## src/rtl/seg7_pkg.sv

```systemverilog
// Shared constants for the seven-segment scan display: the active-low hex
// glyph table and the "all dark" patterns for segments and anodes.
package seg7_pkg;

    // Segment bit order is {g,f,e,d,c,b,a}; a 0 lights the segment.
    localparam logic [6:0] HEX_SEG [16] = '{
        7'h40, 7'h79, 7'h24, 7'h30,   // 0 1 2 3
        7'h19, 7'h12, 7'h02, 7'h78,   // 4 5 6 7
        7'h00, 7'h10, 7'h08, 7'h03,   // 8 9 A b
        7'h46, 7'h21, 7'h06, 7'h0E    // C d E F
    };

    localparam logic [6:0] SEG_OFF = 7'h7F;
    localparam logic [7:0] AN_OFF  = 8'hFF;

endpackage

```

## src/rtl/seg7_hex_decode.sv

```systemverilog
// Combinational nibble to active-low seven-segment glyph lookup.
module seg7_hex_decode
    import seg7_pkg::*;
(
    input  logic [3:0] nibble,
    output logic [6:0] seg
);

    // Straight table lookup; the table already encodes active-low polarity.
    always_comb begin
        seg = HEX_SEG[nibble];
    end

endmodule

```

## src/rtl/seg7_scan_display.sv

```systemverilog
// Time-multiplexed 8-digit hex display driver with per-frame snapshot,
// optional leading-zero blanking and per-digit decimal points.
module seg7_scan_display
    import seg7_pkg::*;
#(
    parameter int REFRESH_DIV = 100_000,
    parameter int NUM_DIGITS  = 8
) (
    input  logic        clk,
    input  logic        reset,
    input  logic [31:0] value,
    input  logic        blank_lz,
    input  logic [7:0]  dp_mask,
    output logic [6:0]  seg,
    output logic        dp,
    output logic [7:0]  an
);

    localparam int         PCNT_W   = (REFRESH_DIV > 2) ? $clog2(REFRESH_DIV) : 1;
    localparam logic [PCNT_W-1:0] PCNT_LAST = PCNT_W'(REFRESH_DIV - 1);
    localparam logic [2:0] LAST_IDX = 3'(NUM_DIGITS - 1);

    logic [PCNT_W-1:0] pcnt_reg;
    logic [2:0]        idx_reg;
    logic [2:0]        idx_next;
    logic [31:0]       snap_val_reg;
    logic [31:0]       snap_val_next;
    logic [7:0]        snap_dp_reg;
    logic [7:0]        snap_dp_next;
    logic [7:0]        an_reg;
    logic [6:0]        seg_reg;
    logic              dp_reg;
    logic              tick;
    logic              blank_slot;
    logic [3:0]        cur_nibble;
    logic [6:0]        cur_glyph;
    logic [7:0]        digit_nz;

    assign tick = (pcnt_reg == PCNT_LAST);

    // Prescaler: one tick every REFRESH_DIV cycles marks a slot boundary.
    always_ff @(posedge clk or posedge reset) begin
        if (reset) begin
            pcnt_reg <= '0;
        end else if (tick) begin
            pcnt_reg <= '0;
        end else begin
            pcnt_reg <= pcnt_reg + 1'b1;
        end
    end

    // Next digit index and frame snapshot; the snapshot only refreshes when
    // the scan wraps to digit 0, so a frame never mixes two input words.
    always_comb begin
        idx_next      = idx_reg;
        snap_val_next = snap_val_reg;
        snap_dp_next  = snap_dp_reg;
        if (tick) begin
            idx_next = idx_reg + 3'd1;
            if (idx_reg == LAST_IDX) begin
                snap_val_next = value;
                snap_dp_next  = dp_mask;
            end
        end
    end

    // A digit is significant if it or any more-significant nibble is nonzero;
    // digit 0 is always significant so zero still shows as "0".
    assign digit_nz[0] = 1'b1;
    generate
        for (genvar gi = 1; gi < 8; gi++) begin : g_nz
            assign digit_nz[gi] = |snap_val_next[31:4*gi];
        end
    endgenerate

    assign cur_nibble = snap_val_next[{idx_next, 2'b00} +: 4];
    assign blank_slot = blank_lz & ~digit_nz[idx_next];

    seg7_hex_decode u_decode (
        .nibble (cur_nibble),
        .seg    (cur_glyph)
    );

    // Scan state: index and snapshot registers.
    always_ff @(posedge clk or posedge reset) begin
        if (reset) begin
            idx_reg      <= LAST_IDX;
            snap_val_reg <= '0;
            snap_dp_reg  <= '0;
        end else begin
            idx_reg      <= idx_next;
            snap_val_reg <= snap_val_next;
            snap_dp_reg  <= snap_dp_next;
        end
    end

    // Output registers load only at slot boundaries, from the post-tick index
    // and snapshot, so anode and segments switch together on one edge.
    always_ff @(posedge clk or posedge reset) begin
        if (reset) begin
            an_reg  <= AN_OFF;
            seg_reg <= SEG_OFF;
            dp_reg  <= 1'b1;
        end else if (tick) begin
            if (blank_slot) begin
                an_reg  <= AN_OFF;
                seg_reg <= SEG_OFF;
                dp_reg  <= 1'b1;
            end else begin
                an_reg  <= ~(8'b1 << idx_next);
                seg_reg <= cur_glyph;
                dp_reg  <= ~snap_dp_next[idx_next];
            end
        end
    end

    assign an  = an_reg;
    assign seg = seg_reg;
    assign dp  = dp_reg;

endmodule
```

## config.mk

```make
export PLATFORM = ihp-sg13g2
export DESIGN_NAME = seg7_scan_display
export DESIGN_NICKNAME = d
export VERILOG_FILES = /design/src/rtl/seg7_pkg.sv /design/src/rtl/seg7_hex_decode.sv /design/src/rtl/seg7_scan_display.sv
export SDC_FILE = /design/constraint.sdc
export NUM_CORES = 1
export LEC_CHECK = 0
export BUFFER_PORTS_ARGS = -buffer_cell sg13g2_buf_1
export CORE_ASPECT_RATIO = 0.7
export CORE_MARGIN = 22
export CORE_UTILIZATION = 28
export CTS_CLUSTER_SIZE = 7
export DETAILED_ROUTE_END_ITERATION = 7
export PLACE_DENSITY = 0.44
export SYNTH_ARGS = -nofsm -noshare
export SYNTH_HDL_FRONTEND = slang
export SYNTH_SLANG_ARGS = --single-unit
```

## constraint.sdc

```tcl
create_clock -name clk -period 5 [get_ports clk]
set_input_delay 1 -clock clk [delete_from_list [all_inputs] [get_ports clk]]
set_output_delay 1 -clock clk [all_outputs]
set_load 0.005 [all_outputs]
```

=== After elaboration in Yosys (flattened, before gate mapping) ===
Memories as Yosys holds them, arrays and structs flattened.
Index checks and enable logic that the tools add are counted.

* Bitwise logic cells: 5
* Multiplexer cells: 15
* Reductions and logical operators: 7
* Magnitude comparators: 2
* Add/subtract/negate cells: 2
* Eq/ne operators: 2
* Shifts and indexed selects: 2

{| class="wikitable"
|+ Operators with widths
! cell !! number
|-
| 32-bit two-way mux || 2
|-
| 32-bit by 6-bit variable part select with 4-bit output || 1
|-
| 28-bit OR reduction || 1
|-
| 8-bit two-way mux || 3
|-
| 24-bit OR reduction || 1
|-
| 7-bit two-way mux || 3
|-
| 20-bit OR reduction || 1
|-
| 17-bit by 1-bit adder with 17-bit output (second input constant) || 1
|-
| 17-bit == test (second input constant) || 1
|-
| 17-bit two-way mux || 1
|-
| 16-bit OR reduction || 1
|-
| 12-bit OR reduction || 1
|-
| 8-bit NOT || 1
|-
| 8-bit OR reduction || 1
|-
| 1-bit by 3-bit << shifter with 8-bit output (first input constant) || 1
|-
| 1-bit binary-select mux with 3-bit select || 2
|-
| 5-bit greater-or-equal comparator (second input constant) || 1
|-
| 4-bit NOT with 5-bit output || 1
|-
| 3-bit by 4-bit less-than comparator with 1-bit output (second input constant) || 1
|-
| 4-bit OR reduction || 1
|-
| 3-bit by 1-bit adder with 3-bit output (second input constant) || 1
|-
| 3-bit == test (second input constant) || 1
|-
| 1-bit two-way mux || 3
|-
| 3-bit two-way mux || 1
|-
| 2 further kinds || 3
|}

* Bits in registers: 76
* Bits in read-only memories: 112
* Output and inout port bits: 16
* Memories kept: 1

{| class="wikitable"
|+ Memories
! name !! words !! width !! read ports !! clocked after memory_dff !! wr ports !! RTL line !! RTL
|-
| (no name shown) || 16 || 7 || 1 || 0 || 0 || seg7_hex_decode.sv:11 || <nowiki>seg = HEX_SEG[nibble];</nowiki>
|}

=== Longest topological paths before layout ===
Gate-level depths: netlist of the first run.

* Depth in word-level cells: 9
* Depth in mapped cells: 14

=== By module ===
From an unflattened synthesis of the first run, not the netlist that was laid out.

* Cell total of the unflattened synthesis: 412
* Area, all modules: 7,385.9 sq um

{| class="wikitable"
|+ Modules (own cells, without submodules)
! module !! area an instance (sq um) !! cells each !! seq. area each (sq um) !! instances
|-
| seg7_scan_display || 6,943.2 || 373 || 3,723.1 || 1
|-
| seg7_hex_decode || 442.6 || 39 || 0.0 || 1
|}

=== Least setup slack after synthesis of the first run ===
No wires, ideal clock.

* Path type: input to register
* Start point: input value[26]
* End point: register seg_reg[4], in the netlist seg[4]
* Setup slack: 2.867 ns
* Data arrival time: 2.013 ns
* Buffers on the path: 1
* Stages on the path: 9
* Cells stage by stage: or4_1 nor4_1 a21oi_1 nor4_1 a221oi_1 o21ai_1 buf_4 a221oi_1 a21o_1

* Cells in the longest elaborated chain, start to end: 8
* Elaborated cells between the ends (all ways): 18
* Those cells by class: shift (1); mux (7); bitwise (3); reduce/logical (6); memory (1)

{| class="wikitable"
|+ Ends and longest elaborated chain
! what !! RTL line !! RTL
|-
| start, declared || seg7_scan_display.sv:11 || <nowiki>input logic [31:0] value,</nowiki>
|-
| 32-bit two-way mux * || seg7_scan_display.sv:60 || <nowiki>if (idx_reg == LAST_IDX) begin</nowiki>
|-
| 32-bit two-way mux * || seg7_scan_display.sv:58 || <nowiki>if (tick) begin</nowiki>
|-
| 32-bit by 6-bit variable part select with 4-bit output (tied with other cells) || seg7_scan_display.sv:76 || <nowiki>assign cur_nibble = snap_val_next[{idx_next, 2'b00} +: 4];</nowiki>
|-
| 4-bit NOT with 5-bit output (not written as such) / 1-bit binary-select mux with 3-bit select (equally long branches) || seg7_hex_decode.sv:11, seg7_scan_display.sv:77 ||
|-
| memory 16 x 7 bit / 1-bit two-way mux (equally long branches) || - ||
|-
| 7-bit two-way mux (not written as such) / 1-bit NOT (equally long branches) || seg7_hex_decode.sv:11, seg7_scan_display.sv:77 ||
|-
| 7-bit two-way mux (not written as such) / 1-bit AND (equally long branches) || seg7_hex_decode.sv:11, seg7_scan_display.sv:77 ||
|-
| 7-bit two-way mux * || seg7_scan_display.sv:105 || <nowiki>if (blank_slot) begin</nowiki>
|-
| end signal, assigned || seg7_scan_display.sv:111 || <nowiki>seg_reg <= cur_glyph;</nowiki>
|-
| end, declared || seg7_scan_display.sv:31 || <nowiki>logic [6:0] seg_reg;</nowiki>
|}

Mark *: on every way between the ends. The rest lies on a longest branch, timed or not. The select of a mux whose other input is x is not followed.
A chain may end at the register's enable or synchronous reset.

=== Worst setup path in the final report of the first run ===
* Start point: register pcnt_reg[0]
* End point: register seg_reg[3], in the netlist seg[3]

* Cells in the longest elaborated chain, start to end: 8
* Elaborated cells between the ends (all ways): 20
* Those cells by class: eq/ne (1); shift (1); mux (7); bitwise (3); reduce/logical (7); memory (1)

{| class="wikitable"
|+ Ends and longest elaborated chain
! what !! RTL line !! RTL
|-
| start, declared || seg7_scan_display.sv:23 || <nowiki>logic [PCNT_W-1:0] pcnt_reg;</nowiki>
|-
| start signal, assigned || seg7_scan_display.sv:48 || <nowiki>pcnt_reg <= pcnt_reg + 1'b1;</nowiki>
|-
| 17-bit == test * || seg7_scan_display.sv:39 || <nowiki>assign tick = (pcnt_reg == PCNT_LAST);</nowiki>
|-
| 32-bit two-way mux / 3-bit two-way mux (equally long branches) || seg7_scan_display.sv:58 ||
|-
| 32-bit by 6-bit variable part select with 4-bit output (tied with other cells) || seg7_scan_display.sv:76 ||
|-
| 4-bit NOT with 5-bit output (not written as such) / 1-bit binary-select mux with 3-bit select (equally long branches) || seg7_hex_decode.sv:11, seg7_scan_display.sv:77 ||
|-
| memory 16 x 7 bit / 1-bit two-way mux (equally long branches) || - ||
|-
| 7-bit two-way mux (not written as such) / 1-bit NOT (equally long branches) || seg7_hex_decode.sv:11, seg7_scan_display.sv:77 ||
|-
| 7-bit two-way mux (not written as such) / 1-bit AND (equally long branches) || seg7_hex_decode.sv:11, seg7_scan_display.sv:77 ||
|-
| 7-bit two-way mux || seg7_scan_display.sv:105 ||
|}

Marks and branches as above.

==> results of run 1 <==
placed cells by master, fill, tap and decap left out, drive strengths merged, types with 5 or more instances in the layout:
cell type	n
buf	124
dfrbpq	76
mux2	55
nor2	33
nor4	31
inv	27
a21oi	26
o21ai	22
nand2	21
nand2b	13
a221oi	12
nand3	11
xor2	11
nor3	11
nand4	10
or4	10
or2	10
and2	8
xnor2	8
a21o	8
and4	7
nor2b	6
a22oi	5
cell families after synthesis:
| family | Yosys count |
|---|---|
| AO/OA/AOI/OAI | 73 |
| XOR/XNOR | 19 |
| buffers and inverters | 64 |
| flip-flops | 76 |
| multiplexers | 58 |
| AND/OR/NAND/NOR | 176 |
worst max-delay path: stages (launching register included):
cell      delay [ns]
dfrbpq_1        0.22
and4_1          0.26
and4_1          0.23
buf_1           0.18
a221oi_1        0.11
nor4_1          0.46
a21oi_1         0.20
nor3_1          0.34
buf_1           0.22
or4_1           0.13
nand4_1         0.13
o21ai_1         0.10
routing by layer:
layer   GRT usage  wire, microns  vias to the layer above  share of wire
Metal4  0.0003918            220                        0          0.012
Metal3     0.1046           9965                       58           0.55
Metal5          0              0                        -              0
Metal1          -              -                     1908              -
Metal2     0.1113           7954                     1756           0.44
through the flow:
stage	std cells	total power [W]	worst slack, ns	hold WS, ns	util
3_5_place_dp	532	0.0008827	2.346	0.2809	0.2994
5_1_grt	553	0.001615	2.100	0.3044	0.3266
4_1_cts	553	0.001581	2.319	0.2900	0.3266
3_3_place_gp	532	0.0008825	2.423	0.2763	0.2994
6_report	553	0.001568	2.288	0.2832	0.3266
2_1_floorplan	466	0.0008624	2.471	0.2590	-
final cells by class:
| class | count | share of cell area |
|---|---|---|
| clock buffers | 17 | 0.08081 |
| repair buffers | 107 | 0.08374 |
| flip-flops and latches | 76 | 0.4015 |
| multi-input cells | 326 | 0.4181 |
| inverters | 23 | 0.01350 |
| clock inverters | 4 | 0.002348 |
worst max path at each step:
stage	from	endpoint	slack [ns]
after global placement	value[26]	seg[1]	2.42
after detailed placement	pcnt_reg[0]	seg[3]	2.35
after global routing	pcnt_reg[0]	seg[3]	2.10
after CTS	pcnt_reg[0]	seg[3]	2.32
after floorplan	reset	an[0]	2.47
final	pcnt_reg[0]	seg[3]	2.29
power groups by stage:
stage,logic [W],registers [W],clock network (W)
after floorplan,0.0000353,0.000827,0
after detailed placement,0.0000535,0.000829,0
after CTS,0.0000543,0.000823,0.000704
final,0.0000536,0.000823,0.000692
after global placement,0.0000533,0.000829,0
after global routing,0.0000600,0.000824,0.000731
==> metrics.yaml, run 1 <==
synth_compound_area_frac: 0.09449
dieWidth_microns: 247.3
die-height_microns: 186.3
drive_gt1_frac: 0.03797
hp-class: "flip-flop to flip-flop"
outcome: "complete, but fails checks"
cts_resized: 0
critPathCaptureType: "flip-flop"
path_max_fanout: 8
synth_commonest_cells: "dfrbpq_1, mux2_1, nor2_1"
pwr-share-seq: 0.525
initial_core_util: 0.2853
crit-reg2reg-launch: "pcnt_reg[0]"
r2r_slack_ns: 2.29
synth.mux.area_fraction: 0.1373
synth-simple-area-share: 0.2128
final.min_clock_period_ns: 2.712
gp_congestion: 0.5126
rows: 37
synth_xor_area_frac: 0.03404
die_area_sq_um: 46080
clkPwrFrac: 0.441
yosysWarnings: 1
grt_pass1_wl_mm: 27.98
synth_top_area_cell: "dfrbpq_1"
synthTopCellsByArea: "dfrbpq_1, mux2_1, nor4_1"
port_buffers: 58
wl_mm: 18.14
cts_setup_buffers: 0
cts_buffers: 17
postRouteAntennaNets: 0
tns_ns: 0
syn_area_per_cell_sq_um: 17.38
drc: 0
syn2layout_area_growth_pct: 14.47
drv_fanout: 1
routed_via_density: 6.731
grt_pass1_vias: 4026
maxSlewHeadroom: 0.7951
clk_pin_slew_ns: 0.03
synth_area_sq_um: 8101
crit_type: "flip-flop to flip-flop"
clk_latency_ns: 0.30
core_area_sq_um: 28400
crit_required_ns: 5.17
fin_crit_sh: 0.5423
post_dp_cell_area_sq_um: 8502
maxCapViolCount: 0
yosysTopAreaCellShare: 0.4596
rr_worst_depth: 11
cts_root_buffer: "buf_8"
largest_register_ffs: 32
leakage_nw: 1241
synth_nets: 509
htreeDepth: 4
ys.flop_type: "dfrbpq_1"
grt_usage: 0.05403
synth_most_common_cell: "dfrbpq_1"
switching_share: 0.1575
synth_comb_area_leader: "simple AND/OR/NAND/NOR gates"
min-delay-start: "pcnt_reg[3]"
crit_arrival_ns: 2.88
clock_sink_count: 76
fillers: 1874
pwr-share-comb: 0.034
ff_latch_area_sq_um: 3723
multi_input_area_sq_um: 3877
r2r-end: "seg[3]"
failed_checks: "fanout limit"
syn_inst: 466
switchingPower_w: 0.0002469
drt_first_iter_violations: 135
cts_tree: "done"
gr-total-overflow: 0
via_count: 3722
tap-cell-count: 0
rsz0062_at_grt: "false"
yosysSeqAreaShare: 0.4596
whs_endpoint: "pcnt_reg[3]"
synth_cell_types: 31
wl_per_cell_microns: 32.80
dr.pass1.iters: 4
slew_viol_final: 0
ys_ff_latch: 76
whs_path_depth: 1
worst_slew_pin_slew_ns: 0.5139
fin_area_sq_um: 9273
dp_hpwl_mm: 14.40
setup_viol: 0
cts-hold-fix-buffers: 0
cts_max_path_buffers: 2
power.density_nw_per_um2: 169.1
final_nets: 594
irDropWorstVdd_mv: 2.327
antenna_found_initial: 0
diodes: 0
start_kind: "flip-flop"
skew_ns: 0.01150
internal-power_w: 0.001320
clock.fmax_ghz: 0.3688
grt_max_degree: 17
hold_viol: 0
io_pins: 59
(Power assumes the default switching activity.)
==> run 2, diff against run 1 <==
- PLACE_DENSITY: 0.44 -> 0.46
- clock period: 5 -> 2.3 ns (I/O delays scaled with it)
==> metrics.yaml, run 2 (synthesized netlist as in run 1, its figures left out) <==
wl_mm: 18.11  # -0.18%
diodes: 0  # unchanged
die-height_microns: 186.3  # unchanged
crit-reg2reg-launch: "pcnt_reg[0]"
clock.fmax_ghz: 0.4658  # +26%
fin_ws_ns: 0.1533  # -2.135 ns
port_buffers: 58  # unchanged
fillers: 1857  # -0.91%
dieWidth_microns: 247.3  # unchanged
min-delay-start: "pcnt_reg[3]"
tns_ns: 0  # unchanged
worst_slew_pin_slew_ns: 0.3059  # -0.2080 ns
cts_max_path_buffers: 2  # unchanged
grt_pass1_vias: 4235  # +5.2%
skew_ns: 0.004523  # -0.006973 ns
rsz0062_at_grt: "false"
irDropWorstVdd_mv: 7.070  # +200%
power.density_nw_per_um2: 352.5  # +110%
tap-cell-count: 0  # unchanged
pre_cts_slack_ns: 0.02984  # -2.316 ns
failed_checks: "fanout limit"
grt_usage: 0.05420  # +0.0001688
dr.pass1.iters: 4  # unchanged
start_kind: "flip-flop"
wl_metal3_mm: 9.919  # -0.46%
rows: 37  # unchanged
path_common_cell: "buf_1"
path_max_fanout: 6  # -2
grt_max_degree: 17  # unchanged
htreeDepth: 4  # unchanged
via_count: 3813  # +2.4%
syn2layout_area_growth_pct: 19.42
initial_core_util: 0.2853  # unchanged
drive_gt1_frac: 0.09014  # +0.05216
cts_tree: "done"
cp_slowest_cell: "and4_2"
leakage_nw: 1219  # -1.7%
crit_type: "flip-flop to flip-flop"
drt_first_iter_violations: 146  # +8.1%
cp-startpoint: "pcnt_reg[0]"
io_pins: 59  # unchanged
slowest_delay_ns: 0.24  # -0.22 ns
largest_register_ffs: 32  # unchanged
final_common_cell: "buf_1"
hold_viol: 0  # unchanged
clk_pin_slew_ns: 0.03  # about the same
slew_viol_final: 0  # unchanged
antenna_found_initial: 0  # unchanged
postRouteAntennaNets: 0  # unchanged
cts_buffers: 17  # unchanged
drv_fanout: 1  # unchanged
gr-total-overflow: 0  # unchanged
setup_viol: 0  # unchanged
dp_hpwl_mm: 14.67  # +1.9%
wirelength_metal2_mm: 7.904  # -0.63%
placed_cells: 564  # +6.0%
fin_crit_sh: 0.9333  # +0.3910
path_cells: "and4_2, and4_2, buf_1, a21oi_1, nor4_1, buf_1, a21oi_1, nor3_2, buf_2, buf_1, and2_1, a22oi_1, a21o_1"
final_nets: 629  # +5.9%
final.min_clock_period_ns: 2.147  # -0.5649 ns
crit_arrival_ns: 2.32  # -0.56 ns
cts_root_buffer: "buf_8"
wl_per_cell_microns: 30.79  # -6.1%
stdcell_count: 588  # +6.3%
critPathCaptureType: "flip-flop"
hp-class: "flip-flop to flip-flop"
clock_sink_count: 76  # unchanged
drc: 0  # unchanged
die_area_sq_um: 46080  # unchanged
clk_latency_ns: 0.29  # about the same
maxSlewHeadroom: 0.8780  # +0.08294
wl_metal4_microns: 283  # +29%
utilization: 0.3407  # +0.01412
core_area_sq_um: 28400  # unchanged
maxCapViolCount: 0  # unchanged
final_cell_mix: "buf_1, dfrbpq_1, mux2_1, nor2_1, inv_1"
grt_pass1_wl_mm: 28.51  # +1.9%
routed_via_density: 6.485  # -3.7%
crit_required_ns: 2.48  # -2.69 ns
gp_congestion: 0.5116  # -0.20%
outcome: "complete, but fails checks"
run 2: worst paths after layout:
check | end | cells after the start | slack (ns)
setup / recovery | seg[1] | 13 | 0.15
hold / removal | pcnt_reg[3] | 1 | 0.28
setup reg to reg | seg[1] | 13 | 0.15
hold reg to reg | pcnt_reg[3] | 1 | 0.28
max in group asynchronous | pcnt_reg[16] | 4 | 1.30
min in group asynchronous | snap_val_reg[12] | 2 | 0.44
run 2: routing by layer:
| layer | part of all wire | GRT usage |
|---|---|---|
| Metal2 | 0.44 | 0.1119 |
| Metal3 | 0.55 | 0.1050 |
| Metal4 | 0.016 | 0 |
| Metal5 | 0 | 0 |
run 2: repair_timing:
action | in CTS | in global routing
resized for setup | 0 | 20
endpoints found under the setup margin | 0 | 13
hold buffers | 0 | 0
setup buffers | 0 | 3
run 2: through the flow:
stage / total power (W) / hold slack [ns] / area [sq um]
2_1_floorplan: 0.001875 / 0.2590 / 8101
3_3_place_gp: 0.001925 / 0.2744 / 8778
3_5_place_dp: 0.001926 / 0.2713 / 8778
4_1_cts: 0.003433 / 0.2819 / 9549
5_1_grt: 0.003507 / 0.2950 / 9674
6_report: 0.003410 / 0.2823 / 9674
run 2: area by class of cell:
class	count	area, sq um	area share
Multi-Input combinational cell	326	3948	0.4081
Clock buffer	17	749.3	0.07746
Clock inverter	4	21.77	0.002251
Inverter	23	125.2	0.01294
Sequential cell	76	3723	0.3848
Timing Repair Buffer	142	1107	0.1144
run 2: worst max-delay path, delay by kind of cell, from the launching register on:
kind | cells | cell delay, ns
AOI/OAI and AO/OA | 4 | 0.34
and+or+nand+nor | 5 | 0.90
DFF | 1 | 0.23
buffers and inverters | 4 | 0.55
run 2: power breakdown:
group,switching (W),internal (W),total (W)
combinational,0.0000638,0.0000597,0.000124
clock,0.000452,0.00104,0.00150
sequential,0.0000196,0.00177,0.00179
==> run 3, diff against run 2 <==
- CORE_UTILIZATION: 28 -> 35
- PLACE_DENSITY: 0.46 -> 0.55
- RECOVER_POWER: unset -> 100
==> metrics.yaml, run 3 (synthesized netlist as in run 1, its figures left out) <==
outcome: "complete, but fails checks"
failed_checks: "fanout limit"
switchingPower_w: 0.0005167  # -3.5%
postRouteAntennaNets: 0  # unchanged
path_buf_inv: 3  # -1
htreeDepth: 4  # unchanged
irDropWorstVdd_mv: 6.760  # -4.4%
wl_mm: 17.08  # -5.7%
final_cell_mix: "buf_1, dfrbpq_1, mux2_1, nor2_1"
final.min_clock_period_ns: 2.205  # +0.05826 ns
final_common_cell: "buf_1"
final_nets: 619  # -1.6%
cts-hold-fix-buffers: 0  # unchanged
r2r_slack_ns: 0.1  # -0.06 ns
clk_pin_slew_ns: 0.03  # about the same
slowest_delay_ns: 0.31  # +0.07 ns
gp_congestion: 0.5096  # -0.39%
crit_required_ns: 2.48  # about the same
clkPwrFrac: 0.437  # -0.002
critPathCaptureType: "flip-flop"
grt_usage: 0.06049  # +0.006284
path_delay_family: "simple AND/OR/NAND/NOR gates"
placed_cells: 551  # -2.3%
pwr-share-comb: 0.036  # about the same
crit_end: "seg[6]"
cp-startpoint: "pcnt_reg[0]"
fillers: 1395  # -25%
dr.pass1.iters: 4  # unchanged
switching_share: 0.1524  # -0.004584
crit-reg2reg-launch: "pcnt_reg[0]"
grt_pass1_vias: 4032  # -4.8%
drv_fanout: 1  # unchanged
hold-worst-slack_ns: 0.2807  # -0.001578 ns
core_area_sq_um: 22630  # -20%
r2r-end: "seg[6]"
path_max_fanout: 8  # +2
crit_arrival_ns: 2.38  # +0.06 ns
diodes: 0  # unchanged
clock_sink_count: 76  # unchanged
grt_pass1_wl_mm: 26.47  # -7.1%
slew_viol_final: 0  # unchanged
initial_core_util: 0.3579  # +0.07266
maxSlewHeadroom: 0.8621  # -0.01587
start_kind: "flip-flop"
io_pins: 59  # unchanged
maxCapViolCount: 0  # unchanged
routed_via_density: 6.559  # +1.1%
dieWidth_microns: 225.8  # -8.7%
pwr-share-seq: 0.527  # +0.002
drc: 0  # unchanged
die-height_microns: 171.3  # -8.1%
rows: 33  # -11%
gr-total-overflow: 0  # unchanged
clock.fmax_ghz: 0.4535  # -2.6%
dp_hpwl_mm: 13.79  # -6.0%
power.density_nw_per_um2: 356.9  # +1.2%
cts_root_buffer: "buf_8"
drt_first_iter_violations: 163  # +12%
worst_slew_pin_slew_ns: 0.3457  # +0.03980 ns
wl_per_cell_microns: 29.55  # -4.1%
setup_viol: 0  # unchanged
multi_input_area_sq_um: 3899  # -1.2%
largest_register_ffs: 32  # unchanged
grt_max_degree: 17  # unchanged
cts_buffers: 17  # unchanged
worstSetupPathDepth: 12  # -1
skew_ns: 0.005877  # +0.001355 ns
ff_latch_area_sq_um: 3723  # unchanged
clk_latency_ns: 0.30  # about the same
leakage_nw: 872.7  # -28%
hp-class: "flip-flop to flip-flop"
fin_crit_sh: 0.9587  # +0.02533
stdcell_count: 578  # -1.7%
rr_worst_depth: 12  # -1
tap-cell-count: 0  # unchanged
antenna_found_initial: 0  # unchanged
hold_viol: 0  # unchanged
cp_slowest_cell: "nor4_1"
die_area_sq_um: 38680  # -16%
via_count: 3791  # -0.58%
drive_gt1_frac: 0.05882  # -0.03131
cts_tree: "done"
port_buffers: 58  # unchanged
cts_max_path_buffers: 2  # unchanged
total_power_w: 0.003390  # -0.60%
internal-power_w: 0.002872  # about the same
crit_type: "flip-flop to flip-flop"
path_cells: "and4_2, and4_2, buf_1, a221oi_1, nor4_1, a221oi_1, nor3_2, buf_2, buf_1, nand3_1, a21oi_1, o21ai_1"
syn2layout_area_growth_pct: 17.25
utilization: 0.4197  # +0.07899
[run 3: metal layers]
layer | vias to the layer above | part of all wire | wire length, microns | GRT usage
Metal5 | - | 0.0013 | 23 | 0
Metal4 | 6 | 0.0098 | 168 | 0
Metal3 | 47 | 0.54 | 9192 | 0.1160
Metal2 | 1784 | 0.45 | 7693 | 0.1265
Metal1 | 1954 | - | - | -
[run 3: worst min path at each step]
stage	slack, ns	depth (start not counted)	startpoint	endpoint
5_1_grt	0.31	2	seg[3]	seg[3]
2_1_floorplan	0.26	1	pcnt_reg[3]	pcnt_reg[3]
6_report	0.28	1	pcnt_reg[3]	pcnt_reg[3]
3_3_place_gp	0.28	2	seg[6]	seg[6]
4_1_cts	0.28	1	pcnt_reg[3]	pcnt_reg[3]
3_5_place_dp	0.28	1	pcnt_reg[3]	pcnt_reg[3]
[run 3: final cells by class]
class / count / share of cell area
Clock buffer: 17 / 0.07889
Clock inverter: 4 / 0.002292
Inverter: 23 / 0.01318
Multi-Input combinational cell: 326 / 0.4105
Sequential cell: 76 / 0.3920
Timing Repair Buffer: 132 / 0.1032
[run 3: repair_timing]
item / CTS / global route
setup endpoints to repair: 0 / 9
setup buffers: 0 / 7
resized for setup: 0 / 9
[run 3: metrics by stage]
step	cell area [sq um]	TNS [ns]	setup slack (ns)
floorplan	8101	0	0.3110
global placement	8662	0	0.1138
detailed placement	8662	0	0.06254
CTS	9433	0	0.06630
global route	9498	-0.02864	-0.02864
finish	9498	0	0.09504
[run 3: power groups by stage]
| stage | Sequential, W | Clock [W] | Combinational (W) |
|---|---|---|---|
| floorplan | 0.00180 | 0 | 0.0000767 |
| global placement | 0.00180 | 0 | 0.000117 |
| detailed placement | 0.00180 | 0 | 0.000119 |
| CTS | 0.00179 | 0.00150 | 0.000120 |
| global route | 0.00179 | 0.00155 | 0.000134 |
| finish | 0.00179 | 0.00148 | 0.000121 |
[run 3: worst reg2reg max path: stages, from the launching register on]
cell and delay (ns):
dfrbpq_1 0.22, and4_2 0.25, and4_2 0.24, buf_1 0.14, a221oi_1 0.09, nor4_1 0.31, a221oi_1 0.16, nor3_2 0.12
buf_2 0.15, buf_1 0.10, nand3_1 0.12, a21oi_1 0.11, o21ai_1 0.07
